**config.mk**
```make
export PLATFORM = asap7
export DESIGN_NAME = itcm_port_arbiter
export DESIGN_NICKNAME = d
export VERILOG_FILES = /design/src/rtl/itcm_port_arbiter.sv
export SDC_FILE = /design/constraint.sdc
export NUM_CORES = 1
export LEC_CHECK = 0
export BUFFER_PORTS_ARGS = -buffer_cell BUFx3_ASAP7_75t_R
export CORE_UTILIZATION = 44
export CORNER = BC
export CTS_BUF_LIST = BUFx2_ASAP7_75t_R
export DETAILED_ROUTE_END_ITERATION = 10
export GPL_TIMING_DRIVEN = 0
export PLACE_DENSITY_LB_ADDON = 0.3
export SLEW_MARGIN = 15
export SYNTH_ARGS = -nofsm -noshare
export SYNTH_HDL_FRONTEND = slang
export SYNTH_SLANG_ARGS = --single-unit
```
**constraint.sdc**
```tcl
# times in ps, capacitances in fF
create_clock -name cpu_clk -period 270 [get_ports cpu_clk]
set_input_delay 40.5 -clock cpu_clk [delete_from_list [all_inputs] [get_ports cpu_clk]]
set_output_delay 40.5 -clock cpu_clk [all_outputs]
set_load 1 [all_outputs]
```
**src/rtl/itcm_port_arbiter.sv**
```systemverilog
// Arbitrates the single-port ITCM SRAM between fetch, data and auto-load requesters
// and steers the one-cycle-late read data back to whichever requester issued the read.
module itcm_port_arbiter #(
  parameter int ADDR_WIDTH   = 32,
  parameter int DATA_WIDTH   = 32,
  parameter int ITCM_AW      = 14,
  parameter int STARVE_LIMIT = 4
) (
  input  logic                  cpu_clk,
  input  logic                  cpu_rstn,
  input  logic                  instr_itcm_access,
  input  logic [ADDR_WIDTH-1:0] instr_itcm_addr,
  output logic                  instr_itcm_grant,
  output logic [DATA_WIDTH-1:0] instr_itcm_read_data,
  output logic                  instr_itcm_read_data_valid,
  input  logic                  data_itcm_access,
  input  logic                  data_itcm_write,
  input  logic [ADDR_WIDTH-1:0] data_itcm_addr,
  input  logic [DATA_WIDTH-1:0] data_itcm_wdata,
  input  logic [3:0]            data_itcm_wstrb,
  output logic                  data_itcm_grant,
  output logic [DATA_WIDTH-1:0] data_itcm_read_data,
  output logic                  data_itcm_read_data_valid,
  input  logic                  itcm_auto_load,
  input  logic                  al_valid,
  output logic                  al_ready,
  input  logic [ADDR_WIDTH-1:0] al_addr,
  input  logic [DATA_WIDTH-1:0] al_wdata,
  output logic                  itcm_cs,
  output logic                  itcm_we,
  output logic [ITCM_AW-1:0]    itcm_addr,
  output logic [DATA_WIDTH-1:0] itcm_wdata,
  output logic [3:0]            itcm_wstrb,
  input  logic [DATA_WIDTH-1:0] itcm_rdata
);

  localparam logic [3:0] LIMIT = 4'(STARVE_LIMIT);

  typedef enum logic [1:0] {RUN, LOAD, DRAIN} state_e;
  typedef enum logic [1:0] {OWN_NONE, OWN_FETCH, OWN_DATA} owner_e;

  state_e                  state_q, state_d;
  owner_e                  rd_owner_q, rd_owner_d;
  logic [3:0]              starve_cnt_q, starve_cnt_d;
  logic [ITCM_AW-1:0]      addr_q, addr_d;
  logic [DATA_WIDTH-1:0]   wdata_q, wdata_d;
  logic                    fetch_win;

  // Only the word-address slice of each byte address reaches the SRAM.
  logic unused_addr_bits;
  assign unused_addr_bits = ^{instr_itcm_addr, data_itcm_addr, al_addr};

  always_comb begin
    state_d          = state_q;
    rd_owner_d       = OWN_NONE;
    starve_cnt_d     = starve_cnt_q;
    addr_d           = addr_q;
    wdata_d          = wdata_q;
    fetch_win        = 1'b0;
    instr_itcm_grant = 1'b0;
    data_itcm_grant  = 1'b0;
    al_ready         = 1'b0;
    itcm_cs          = 1'b0;
    itcm_we          = 1'b0;
    itcm_wstrb       = '0;

    unique case (state_q)
      RUN: begin
        if (itcm_auto_load) state_d = LOAD;
        fetch_win        = instr_itcm_access & ((starve_cnt_q == LIMIT) | ~data_itcm_access);
        instr_itcm_grant = fetch_win;
        data_itcm_grant  = data_itcm_access & ~fetch_win;
        if (instr_itcm_grant) begin
          itcm_cs    = 1'b1;
          itcm_wstrb = 4'hF;
          addr_d     = instr_itcm_addr[ITCM_AW+1:2];
          rd_owner_d = OWN_FETCH;
        end else if (data_itcm_grant) begin
          itcm_cs    = 1'b1;
          itcm_we    = data_itcm_write;
          itcm_wstrb = data_itcm_wstrb;
          addr_d     = data_itcm_addr[ITCM_AW+1:2];
          wdata_d    = data_itcm_wdata;
          rd_owner_d = data_itcm_write ? OWN_NONE : OWN_DATA;
        end
      end
      LOAD: begin
        if (!itcm_auto_load) state_d = DRAIN;
        al_ready = 1'b1;
        if (al_valid) begin
          itcm_cs    = 1'b1;
          itcm_we    = 1'b1;
          itcm_wstrb = 4'hF;
          addr_d     = al_addr[ITCM_AW+1:2];
          wdata_d    = al_wdata;
        end
      end
      default: state_d = RUN;
    endcase

    // Counter holds while fetch waits outside RUN; only data wins advance it.
    if (!instr_itcm_access || instr_itcm_grant) starve_cnt_d = '0;
    else if (data_itcm_grant && starve_cnt_q != LIMIT) starve_cnt_d = starve_cnt_q + 4'd1;
  end

  assign itcm_addr  = addr_d;
  assign itcm_wdata = wdata_d;

  assign instr_itcm_read_data_valid = (rd_owner_q == OWN_FETCH);
  assign data_itcm_read_data_valid  = (rd_owner_q == OWN_DATA);
  assign instr_itcm_read_data       = instr_itcm_read_data_valid ? itcm_rdata : '0;
  assign data_itcm_read_data        = data_itcm_read_data_valid  ? itcm_rdata : '0;

  always_ff @(posedge cpu_clk or negedge cpu_rstn) begin
    if (!cpu_rstn) begin
      state_q      <= RUN;
      rd_owner_q   <= OWN_NONE;
      starve_cnt_q <= '0;
      addr_q       <= '0;
      wdata_q      <= '0;
    end else begin
      state_q      <= state_d;
      rd_owner_q   <= rd_owner_d;
      starve_cnt_q <= starve_cnt_d;
      addr_q       <= addr_d;
      wdata_q      <= wdata_d;
    end
  end

endmodule
```
**asap7_excerpts/config.mk**
```make
# Excerpt of asap7/config.mk
# The design's config.mk overrides what is set with ?=.
export DONT_USE_CELLS          = *x1p*_ASAP7* *xp*_ASAP7*
export DONT_USE_CELLS          += SDF* ICG*
export IO_PLACER_H             ?= M4
export IO_PLACER_V             ?= M5
export MIN_ROUTING_LAYER       ?= M2
export MIN_CLK_ROUTING_LAYER   ?= M4
export MAX_ROUTING_LAYER       ?= M7
```
**asap7_excerpts/tech.lef**
```lef
# Excerpt of asap7/lef/asap7_tech_1x_201209.lef
LAYER M1
  TYPE ROUTING ;
  DIRECTION VERTICAL ;
  PITCH 0.036 ;
  WIDTH 0.018 ;
END M1
LAYER M2
  TYPE ROUTING ;
  DIRECTION HORIZONTAL ;
  WIDTH 0.018 ;
  PITCH 0.045 0.036 ;
END M2
LAYER M3
  TYPE ROUTING ;
  DIRECTION VERTICAL ;
  PITCH 0.036 ;
  WIDTH 0.018 ;
END M3
LAYER M4
  TYPE ROUTING ;
  DIRECTION HORIZONTAL ;
  PITCH 0.048 ;
  WIDTH 0.024 ;
END M4
LAYER M5
  TYPE ROUTING ;
  DIRECTION VERTICAL ;
  PITCH 0.048 ;
  WIDTH 0.024 ;
END M5
LAYER M6
  TYPE ROUTING ;
  DIRECTION HORIZONTAL ;
  PITCH 0.064 ;
  WIDTH 0.032 ;
END M6
LAYER M7
  TYPE ROUTING ;
  DIRECTION VERTICAL ;
  PITCH 0.064 ;
  WIDTH 0.032 ;
  TYPE ROUTING ;
  DIRECTION VERTICAL ;
END M7
# Excerpt of asap7/lef/asap7sc7p5t_28_R_1x_220121a.lef
SITE asap7sc7p5t
  CLASS CORE ;
  SIZE 0.054 BY 0.270 ;
END asap7sc7p5t
```
**asap7_excerpts/setRC.tcl**
```tcl
# Excerpt of asap7/setRC.tcl
# kohm/um and fF/um, for estimates until the routed wires are extracted.
set_layer_rc -layer M2 -resistance 4.62311E-02 -capacitance 1.84542E-01
set_layer_rc -layer M3 -resistance 3.63251E-02 -capacitance 1.53955E-01
set_layer_rc -layer M4 -resistance 2.03083E-02 -capacitance 1.89434E-01
set_layer_rc -layer M5 -resistance 1.93005E-02 -capacitance 1.71593E-01
set_layer_rc -layer M6 -resistance 1.18619E-02 -capacitance 1.76146E-01
set_layer_rc -layer M7 -resistance 1.25311E-02 -capacitance 1.47030E-01
set_wire_rc -signal -resistance 3.23151E-02 -capacitance 1.73323E-01
set_wire_rc -clock -resistance 5.13971E-02 -capacitance 1.44549E-01
```
**asap7_excerpts/cells.lib**
```liberty
/* Parts of the Liberty data used for synthesis and timing (excerpt, values as in the source).
   Cells: for some kinds of gate, the type with the most instances after synthesis. It also covers
   part of the worst setup path after synthesis. Some of that path's arcs have their delay table, in
   full. The other tables are samples, cut to their first index points. All files have the units and
   conditions of the first. Other cells, attributes and tables are omitted. */
/* asap7/lib/NLDM/asap7sc7p5t_INVBUF_RVT_FF_nldm_220122.lib.gz */
library (asap7sc7p5t_INVBUF_RVT_FF_nldm_211120) {
  delay_model : table_lookup;
  capacitive_load_unit (1,ff);
  leakage_power_unit : "1pW";
  time_unit : "1ps";
  voltage_unit : "1V";
  input_threshold_pct_fall : 50;
  input_threshold_pct_rise : 50;
  nom_temperature : 0;
  nom_voltage : 0.77;
  output_threshold_pct_fall : 50;
  output_threshold_pct_rise : 50;
  slew_lower_threshold_pct_fall : 10;
  slew_lower_threshold_pct_rise : 10;
  slew_upper_threshold_pct_fall : 90;
  slew_upper_threshold_pct_rise : 90;
  operating_conditions (PVT_0P77V_0C) {
    process : 1;
    temperature : 0;
    voltage : 0.77;
  }
  lu_table_template (delay_template_7x7_x1) {
    variable_1 : input_net_transition;
    variable_2 : total_output_net_capacitance;
  }
  cell (BUFx4f_ASAP7_75t_R) {
    area : 0.11664;
    pin (Y) {
      direction : output;
      function : "A";
      timing () {
        related_pin : "A";
        timing_sense : positive_unate;
        timing_type : combinational;
        cell_rise (delay_template_7x7_x1) {
          index_1 ("5, 10, 20, 40, 80, 160, 320");
          index_2 ("2.88, 5.76, 11.52, 23.04, 46.08, 92.16, 184.32");
          values ( \
            "12.3425, 14.6753, 18.7598, 26.5801, 41.9685, 72.6494, 133.942", \
            "13.8758, 16.171, 20.2855, 28.1012, 43.4944, 74.1824, 135.469", \
            "16.5135, 18.815, 22.9114, 30.6994, 46.1162, 76.8044, 138.095", \
            "20.0382, 22.4149, 26.6022, 34.4183, 49.7349, 80.5234, 141.855", \
            "24.6329, 27.1057, 31.3138, 39.1636, 54.6129, 85.3131, 146.661", \
            "30.3348, 32.9988, 37.4095, 45.1597, 60.6023, 91.2461, 152.452", \
            "36.7901, 39.8875, 44.6606, 52.694, 67.7352, 98.6292, 159.502" \
          );
        }
      }
    }
    pin (A) {
      direction : input;
      capacitance : 1.08995;
    }
  }
  cell (INVx1_ASAP7_75t_R) {
    area : 0.04374;
    leakage_power () {
      value : 32.6162;
    }
    pin (Y) {
      direction : output;
      function : "!A";
    }
    pin (A) {
      direction : input;
      capacitance : 0.683716;
    }
  }
  cell (INVx2_ASAP7_75t_R) {
    area : 0.05832;
    pin (Y) {
      direction : output;
      function : "!A";
      timing () {
        related_pin : "A";
        timing_sense : negative_unate;
        timing_type : combinational;
        cell_rise (delay_template_7x7_x1) {
          index_1 ("5, 10, 20, 40, 80, 160, 320");
          index_2 ("1.44, 2.88, 5.76, 11.52, 23.04, 46.08, 92.16");
          values ( \
            "4.89116, 6.83512, 10.7036, 18.2808, 33.4802, 63.7118, 124.294", \
            "6.27745, 8.52927, 12.3304, 19.9639, 35.1223, 65.3697, 125.889", \
            "8.25895, 11.2629, 15.8389, 23.4689, 38.5453, 68.7406, 129.233", \
            "10.978, 14.9511, 21.1601, 30.3434, 45.7047, 75.9444, 136.188", \
            "14.7425, 20.1642, 28.4331, 40.8575, 59.4439, 89.9515, 150.031", \
            "20.3441, 27.3995, 38.5863, 55.3843, 80.322, 117.479, 178.268", \
            "28.7247, 38.2065, 52.6754, 75.2637, 109.333, 159.068, 234.122" \
          );
        }
      }
    }
    pin (A) {
      direction : input;
      capacitance : 1.32045;
    }
  }
}
/* asap7/lib/NLDM/asap7sc7p5t_OA_RVT_FF_nldm_211120.lib.gz */
library (asap7sc7p5t_OA_RVT_FF_nldm_211120) {
  lu_table_template (delay_template_7x7_x1) {
    variable_1 : input_net_transition;
    variable_2 : total_output_net_capacitance;
  }
  cell (OA21x2_ASAP7_75t_R) {
    area : 0.10206;
    pin (Y) {
      direction : output;
      function : "(A1 * B) + (A2 * B)";
      timing () {
        related_pin : "A2";
        timing_sense : positive_unate;
        timing_type : combinational;
        cell_rise (delay_template_7x7_x1) {
          index_1 ("5, 10, 20, 40, 80, 160, 320");
          index_2 ("1.44, 2.88, 5.76, 11.52, 23.04, 46.08, 92.16");
          values ( \
            "15.2143, 17.7537, 22.1247, 30.0631, 45.4002, 75.8248, 136.576", \
            "16.5926, 19.1316, 23.4977, 31.4478, 46.7988, 77.2226, 137.975", \
            "19.3188, 21.8512, 26.2193, 34.1652, 49.5141, 79.9477, 140.704", \
            "23.0486, 25.6471, 30.0836, 38.1596, 53.4996, 83.9296, 144.691", \
            "27.9889, 30.6304, 35.08, 43.1209, 58.5988, 89.0958, 149.844", \
            "34.1235, 36.9987, 41.5767, 49.6588, 64.9275, 95.4723, 156.282", \
            "41.4966, 44.7201, 49.645, 57.9895, 73.3779, 103.632, 164.604" \
          );
        }
      }
    }
    pin (A1) {
      direction : input;
      capacitance : 0.618357;
    }
    pin (A2) {
      direction : input;
      capacitance : 0.64849;
    }
    pin (B) {
      direction : input;
      capacitance : 0.636321;
    }
  }
}
/* asap7/lib/NLDM/asap7sc7p5t_SIMPLE_RVT_FF_nldm_211120.lib.gz */
library (asap7sc7p5t_SIMPLE_RVT_FF_nldm_250407) {
  cell (AND3x1_ASAP7_75t_R) {
    area : 0.08748;
    cell_leakage_power : 64.4823;
    leakage_power () {
      value : 64.4823;
    }
    pin (Y) {
      direction : output;
      function : "(A * B * C)";
    }
    pin (A) {
      direction : input;
      capacitance : 0.653322;
    }
    pin (B) {
      direction : input;
      capacitance : 0.612447;
    }
    pin (C) {
      direction : input;
      capacitance : 0.645417;
    }
  }
}
/* asap7/lib/NLDM/asap7sc7p5t_SEQ_RVT_FF_nldm_220123.lib */
library (asap7sc7p5t_SEQ_RVT_FF_nldm_220123) {
  power_lut_template (passive_power_template_7x1) {
    variable_1 : input_transition_time;
  }
  cell (DFFASRHQNx1_ASAP7_75t_R) {
    area : 0.37908;
    leakage_power () {
      value : 190.671;
    }
    pin (QN) {
      direction : output;
      function : "IQN";
    }
    pin (CLK) {
      direction : input;
      capacitance : 0.503152;
      internal_power () {
        when : "(!D * !RESETN * !SETN * !QN)";
        rise_power (passive_power_template_7x1) {
          index_1 ("5, 10");
          values ( \
            "0.3345, 0.32966" \
          );
        }
      }
    }
    pin (D) {
      direction : input;
      capacitance : 0.623429;
    }
    pin (RESETN) {
      direction : input;
      capacitance : 0.802909;
    }
    pin (SETN) {
      direction : input;
      capacitance : 1.16446;
    }
    ff (IQN,IQNN) {
      clear : "!SETN";
      clocked_on : "CLK";
      next_state : "!D";
      preset : "!RESETN";
    }
  }
}
```
**Cells and area after synthesis, for the excerpt's cell types**

Instances and area:

| library cell | number | area (um^2) |
|---|---|---|
| AND3x1 | 104 | 9.098 |
| INVx1 | 56 | 2.449 |
| DFFASRHQNx1 | 54 | 20.470 |
| OA21x2 | 4 | 0.408 |
| BUFx4f | 3 | 0.350 |
| INVx2 | 1 | 0.058 |
| types not in the excerpt (27) | 188 | 22.891 |
| all cells | 410 | 55.725 |

**Slew, load and delay along the worst setup path after synthesis**

Ideal clock, no wire load.

- Path type: register -> output
- Launch clock arrival: 0.0 ps

Arcs:

| library cell | pins | edges | slew at the input (ps) | load capacitance (fF) | cell delay (ps) | output arrival (ps) |
|---|---|---|---|---|---|---|
| DFFASRHQNx1 | CLK to QN | rise to fall | 0.0 | 5.61 | 54.3 | 54.3 |
| INVx2 | A to Y | fall to rise | 39.7 | 2.70 | 14.4 | 68.7 |
| OA31x2 | A1 to Y | rise to rise | 17.4 | 3.10 | 27.7 | 96.4 |
| OA21x2 | A2 to Y | rise to rise | 14.7 | 5.95 | 25.0 | 121.5 |
| BUFx4f | A to Y | rise to rise | 21.9 | 4.87 | 18.4 | 139.9 |
| AO221x2 | A2 to Y | rise to rise | 10.9 | 1.62 | 25.2 | 165.1 |

- Arrival: 165.1 ps
- Data required time: 229.5 ps
- Slack: 64.4 ps

==> flow_summary_export.csv <==
group,metric,value,unit
layout,stdcell_area,88.1,um2
timing,rsz0062_at_grt,"yes",
worst_setup_path,crit_path_start_kind,"register",
clocking,cts.reportedPaths.clkPinSlew,41,ps
placed_design,hpwlAfterDp,1510,um
timing,finalCritPeriodShare,1.03,
synthesis,syn_avg_cell_area,0.136,um2
floorplan,coreArea,124,um2
run,max_cap_viol_count,0,
clocking,htree_levels,2,
layout,nets,970,
clocking,clk_latency,47,ps
route,wire_per_inst,2.24,um
worst_setup_path,reg2reg_slack,69,ps
clocking,cts_tree,"built",
worst_setup_path,cpMaxStageDelayCell,"DFFASRHQNx1",
layout,antennaDiodeCount,0,
timing,hold_viol_final,0,
synthesis,synth_top_area_share,0.367,
timing,drv_slew,0,
synthesis,yosys.area.top_type,"DFFASRHQNx1",
timing,setup_slack,-9.24,ps
min_path,hp-class,"primary input to register",
route,drc,0,
clocking,cts_num_sinks,54,
clocking,root_buffer,"BUFx2",
worst_setup_path,cp_max_fo,10,
route,wl,1910,um
floorplan,pin_count,324,
timing,finalSetupViolCount,43,
grt,grt_max_degree,55,
outcome,violations,"setup timing",
worst_setup_path,slowest_delay,63,ps
timing,fmax,3.58,GHz
layout,syn2layout_area_growth,58.1,%
floorplan,start_util,0.450,
floorplan,row_count,41,
synthesis,synthCells,410,
worst_setup_path,cp_cell_sequence,"NAND2x2, OA31x2, OAI22x1, BUFx6f, AO221x2, BUFx3",
synthesis,syn_area,55.7,um2
route,drt-vias-per-instance,6.98,
layout,drive_gt1_frac,0.560,
synthesis,ys.warnings.count,1,
timing,tightest_slew,142,ps
route,first_pass_iters,4,
grt,grtUsageTotal,0.126,
timing,tns,-265,ps
synthesis,synth-seq-area-share,0.367,
floorplan,dieWidth,13.3,um
synthesis,ys_top_cells_by_count,"104 x AND3x1, 56 x INVx1, 54 x DFFASRHQNx1, 31 x BUFx2, 30 x AO221x2",
timing,skew,5.62,ps
synthesis,synth_most_common_cell,"AND3x1",
grt,grt_pass1_vias,5475,
synthesis,synth_area_leaders,"DFFASRHQNx1 37%, AND3x1 16%, AO221x2 8.6%",
clocking,cts_buffers,5,
synthesis,ys_seq_elements,54,
timing,relSlewSlack,0.555,
power_and_ir_drop,p_leak,50.4,nW
grt,grt_remaining_overflow,0,
min_path,hold_depth,2,
outcome,status,"finished with violations",
timing,period_needed,279,ps
route,ant_nets,0,
synthesis,ys_async_sr_fraction,1.00,
placed_design,io_buffers,268,
placed_design,place.gp.congestion,0.561,
synthesis,ys_types,33,
grt,grt_pass1_wl,2860,um
power_and_ir_drop,powerDensity,11000,nW/um2
floorplan,die_height,13.3,um
worst_setup_path,cp_data_arrival_time,239,ps
synthesis,synth_top_flop_cell,"DFFASRHQNx1",
power_and_ir_drop,ir_drop,7.81,mV
route,num_vias,5930,
placed_design,dpl_cell_area,83.9,um2
worst_setup_path,reg2reg_depth,7,
worst_setup_path,path_class,"register to output port",
layout,post-route-util,0.712,
route,dr.first_iter.drc_count,123,
clocking,cts_buffer_depth,2,
floorplan,dieArea,176,um2
worst_setup_path,endpoint_kind,"output port",
worst_setup_path,worst_ep_required_time,230,ps
metal layers:
layer,GRT usage,wire (um),up-vias
M7,0,0,-
M3,0.255,890,607
M5,0.0459,128,0
M4,0.0526,277,161
M1,-,-,2156
M6,0,0,0
M2,0.263,609,3006
power breakdown:
part           leakage, nW  internal, mW  switching, mW
Combinational         43.8         0.283          0.197
Clock                0.487        0.0381          0.115
Sequential            6.17         0.316         0.0234
logic make-up after synthesis:
group / share of synthesized area
buffers and inverters: 0.119
DFF: 0.367
and+or+nand+nor: 0.254
AOI/OAI and AO/OA: 0.259
other: 0.000785
metrics by stage:
step	setup slack, ps	power, mW	std cells	hold slack, ps
final	-9.24	0.973	850	5.56
after CTS	-7.18	0.967	845	3.68
after global routing	-16.8	1.00	850	1.22
after floorplan	64.4	0.584	463	23.6
after global placement	39.0	0.789	813	50.0
after detailed placement	38.1	0.795	813	50.0
sequential cells by signal, summed over array words and instances (netlist names):
register and flops:
addr_q 14, rd_owner_q 2, starve_cnt_q 4, state_q 2, wdata_q 32
layout by cell type, fill, tap and decap left out, drive strengths merged, types with 2 or more instances in the layout:
cell type  instances
BUF              347
AND3             105
INV               58
DFFASRHQN         54
TIEHI             54
AO221             34
NAND2             17
AND4              14
AO32              14
OA211             13
AO211             13
AND2              11
AO21              10
OA21               4
AO22               4
OR3                3
OA31               2
NOR2               2
CKINVDC            2
critical path, delay by kind of cell, from the launching register on:
family	cells	cell delay, ps
buf+inv	2	37
simple gates	1	14
flops	1	63
compound gates	3	73
layout make-up:
| type | count | area (um2) |
|---|---|---|
| flip-flops and latches | 54 | 20.5 |
| clock inverters | 3 | 0.744 |
| inverters | 57 | 2.52 |
| repair buffers | 297 | 26.1 |
| clock buffers | 5 | 0.365 |
| fillers | 676 | 35.6 |
| well taps | 82 | 2.39 |
| plain buffers | 45 | 4.48 |
| tie cells | 54 | 2.36 |
| multi-input cells | 253 | 28.7 |
path summary, 6_finish.rpt:
kind,start,to
min in group asynchronous,cpu_rstn,wdata_q[19]
worst max-delay path,starve_cnt_q[3],itcm_wdata[12]
worst min register to register,wdata_q[0],wdata_q[0]
max in group asynchronous,cpu_rstn,addr_q[10]
worst min-delay path,data_itcm_wdata[0],wdata_q[0]
worst max register to register,starve_cnt_q[0],wdata_q[9]
repair_timing:
item                                   in CTS  in global routing
cloned                                      3                  0
resized for setup                          15                  7
pin swaps                                  23                  7
setup endpoints to repair                  45                 47
hold buffers                                1                  1
endpoints found under the hold margin       1                  3
setup buffers                              20                  4
(Power assumes the default switching activity.)
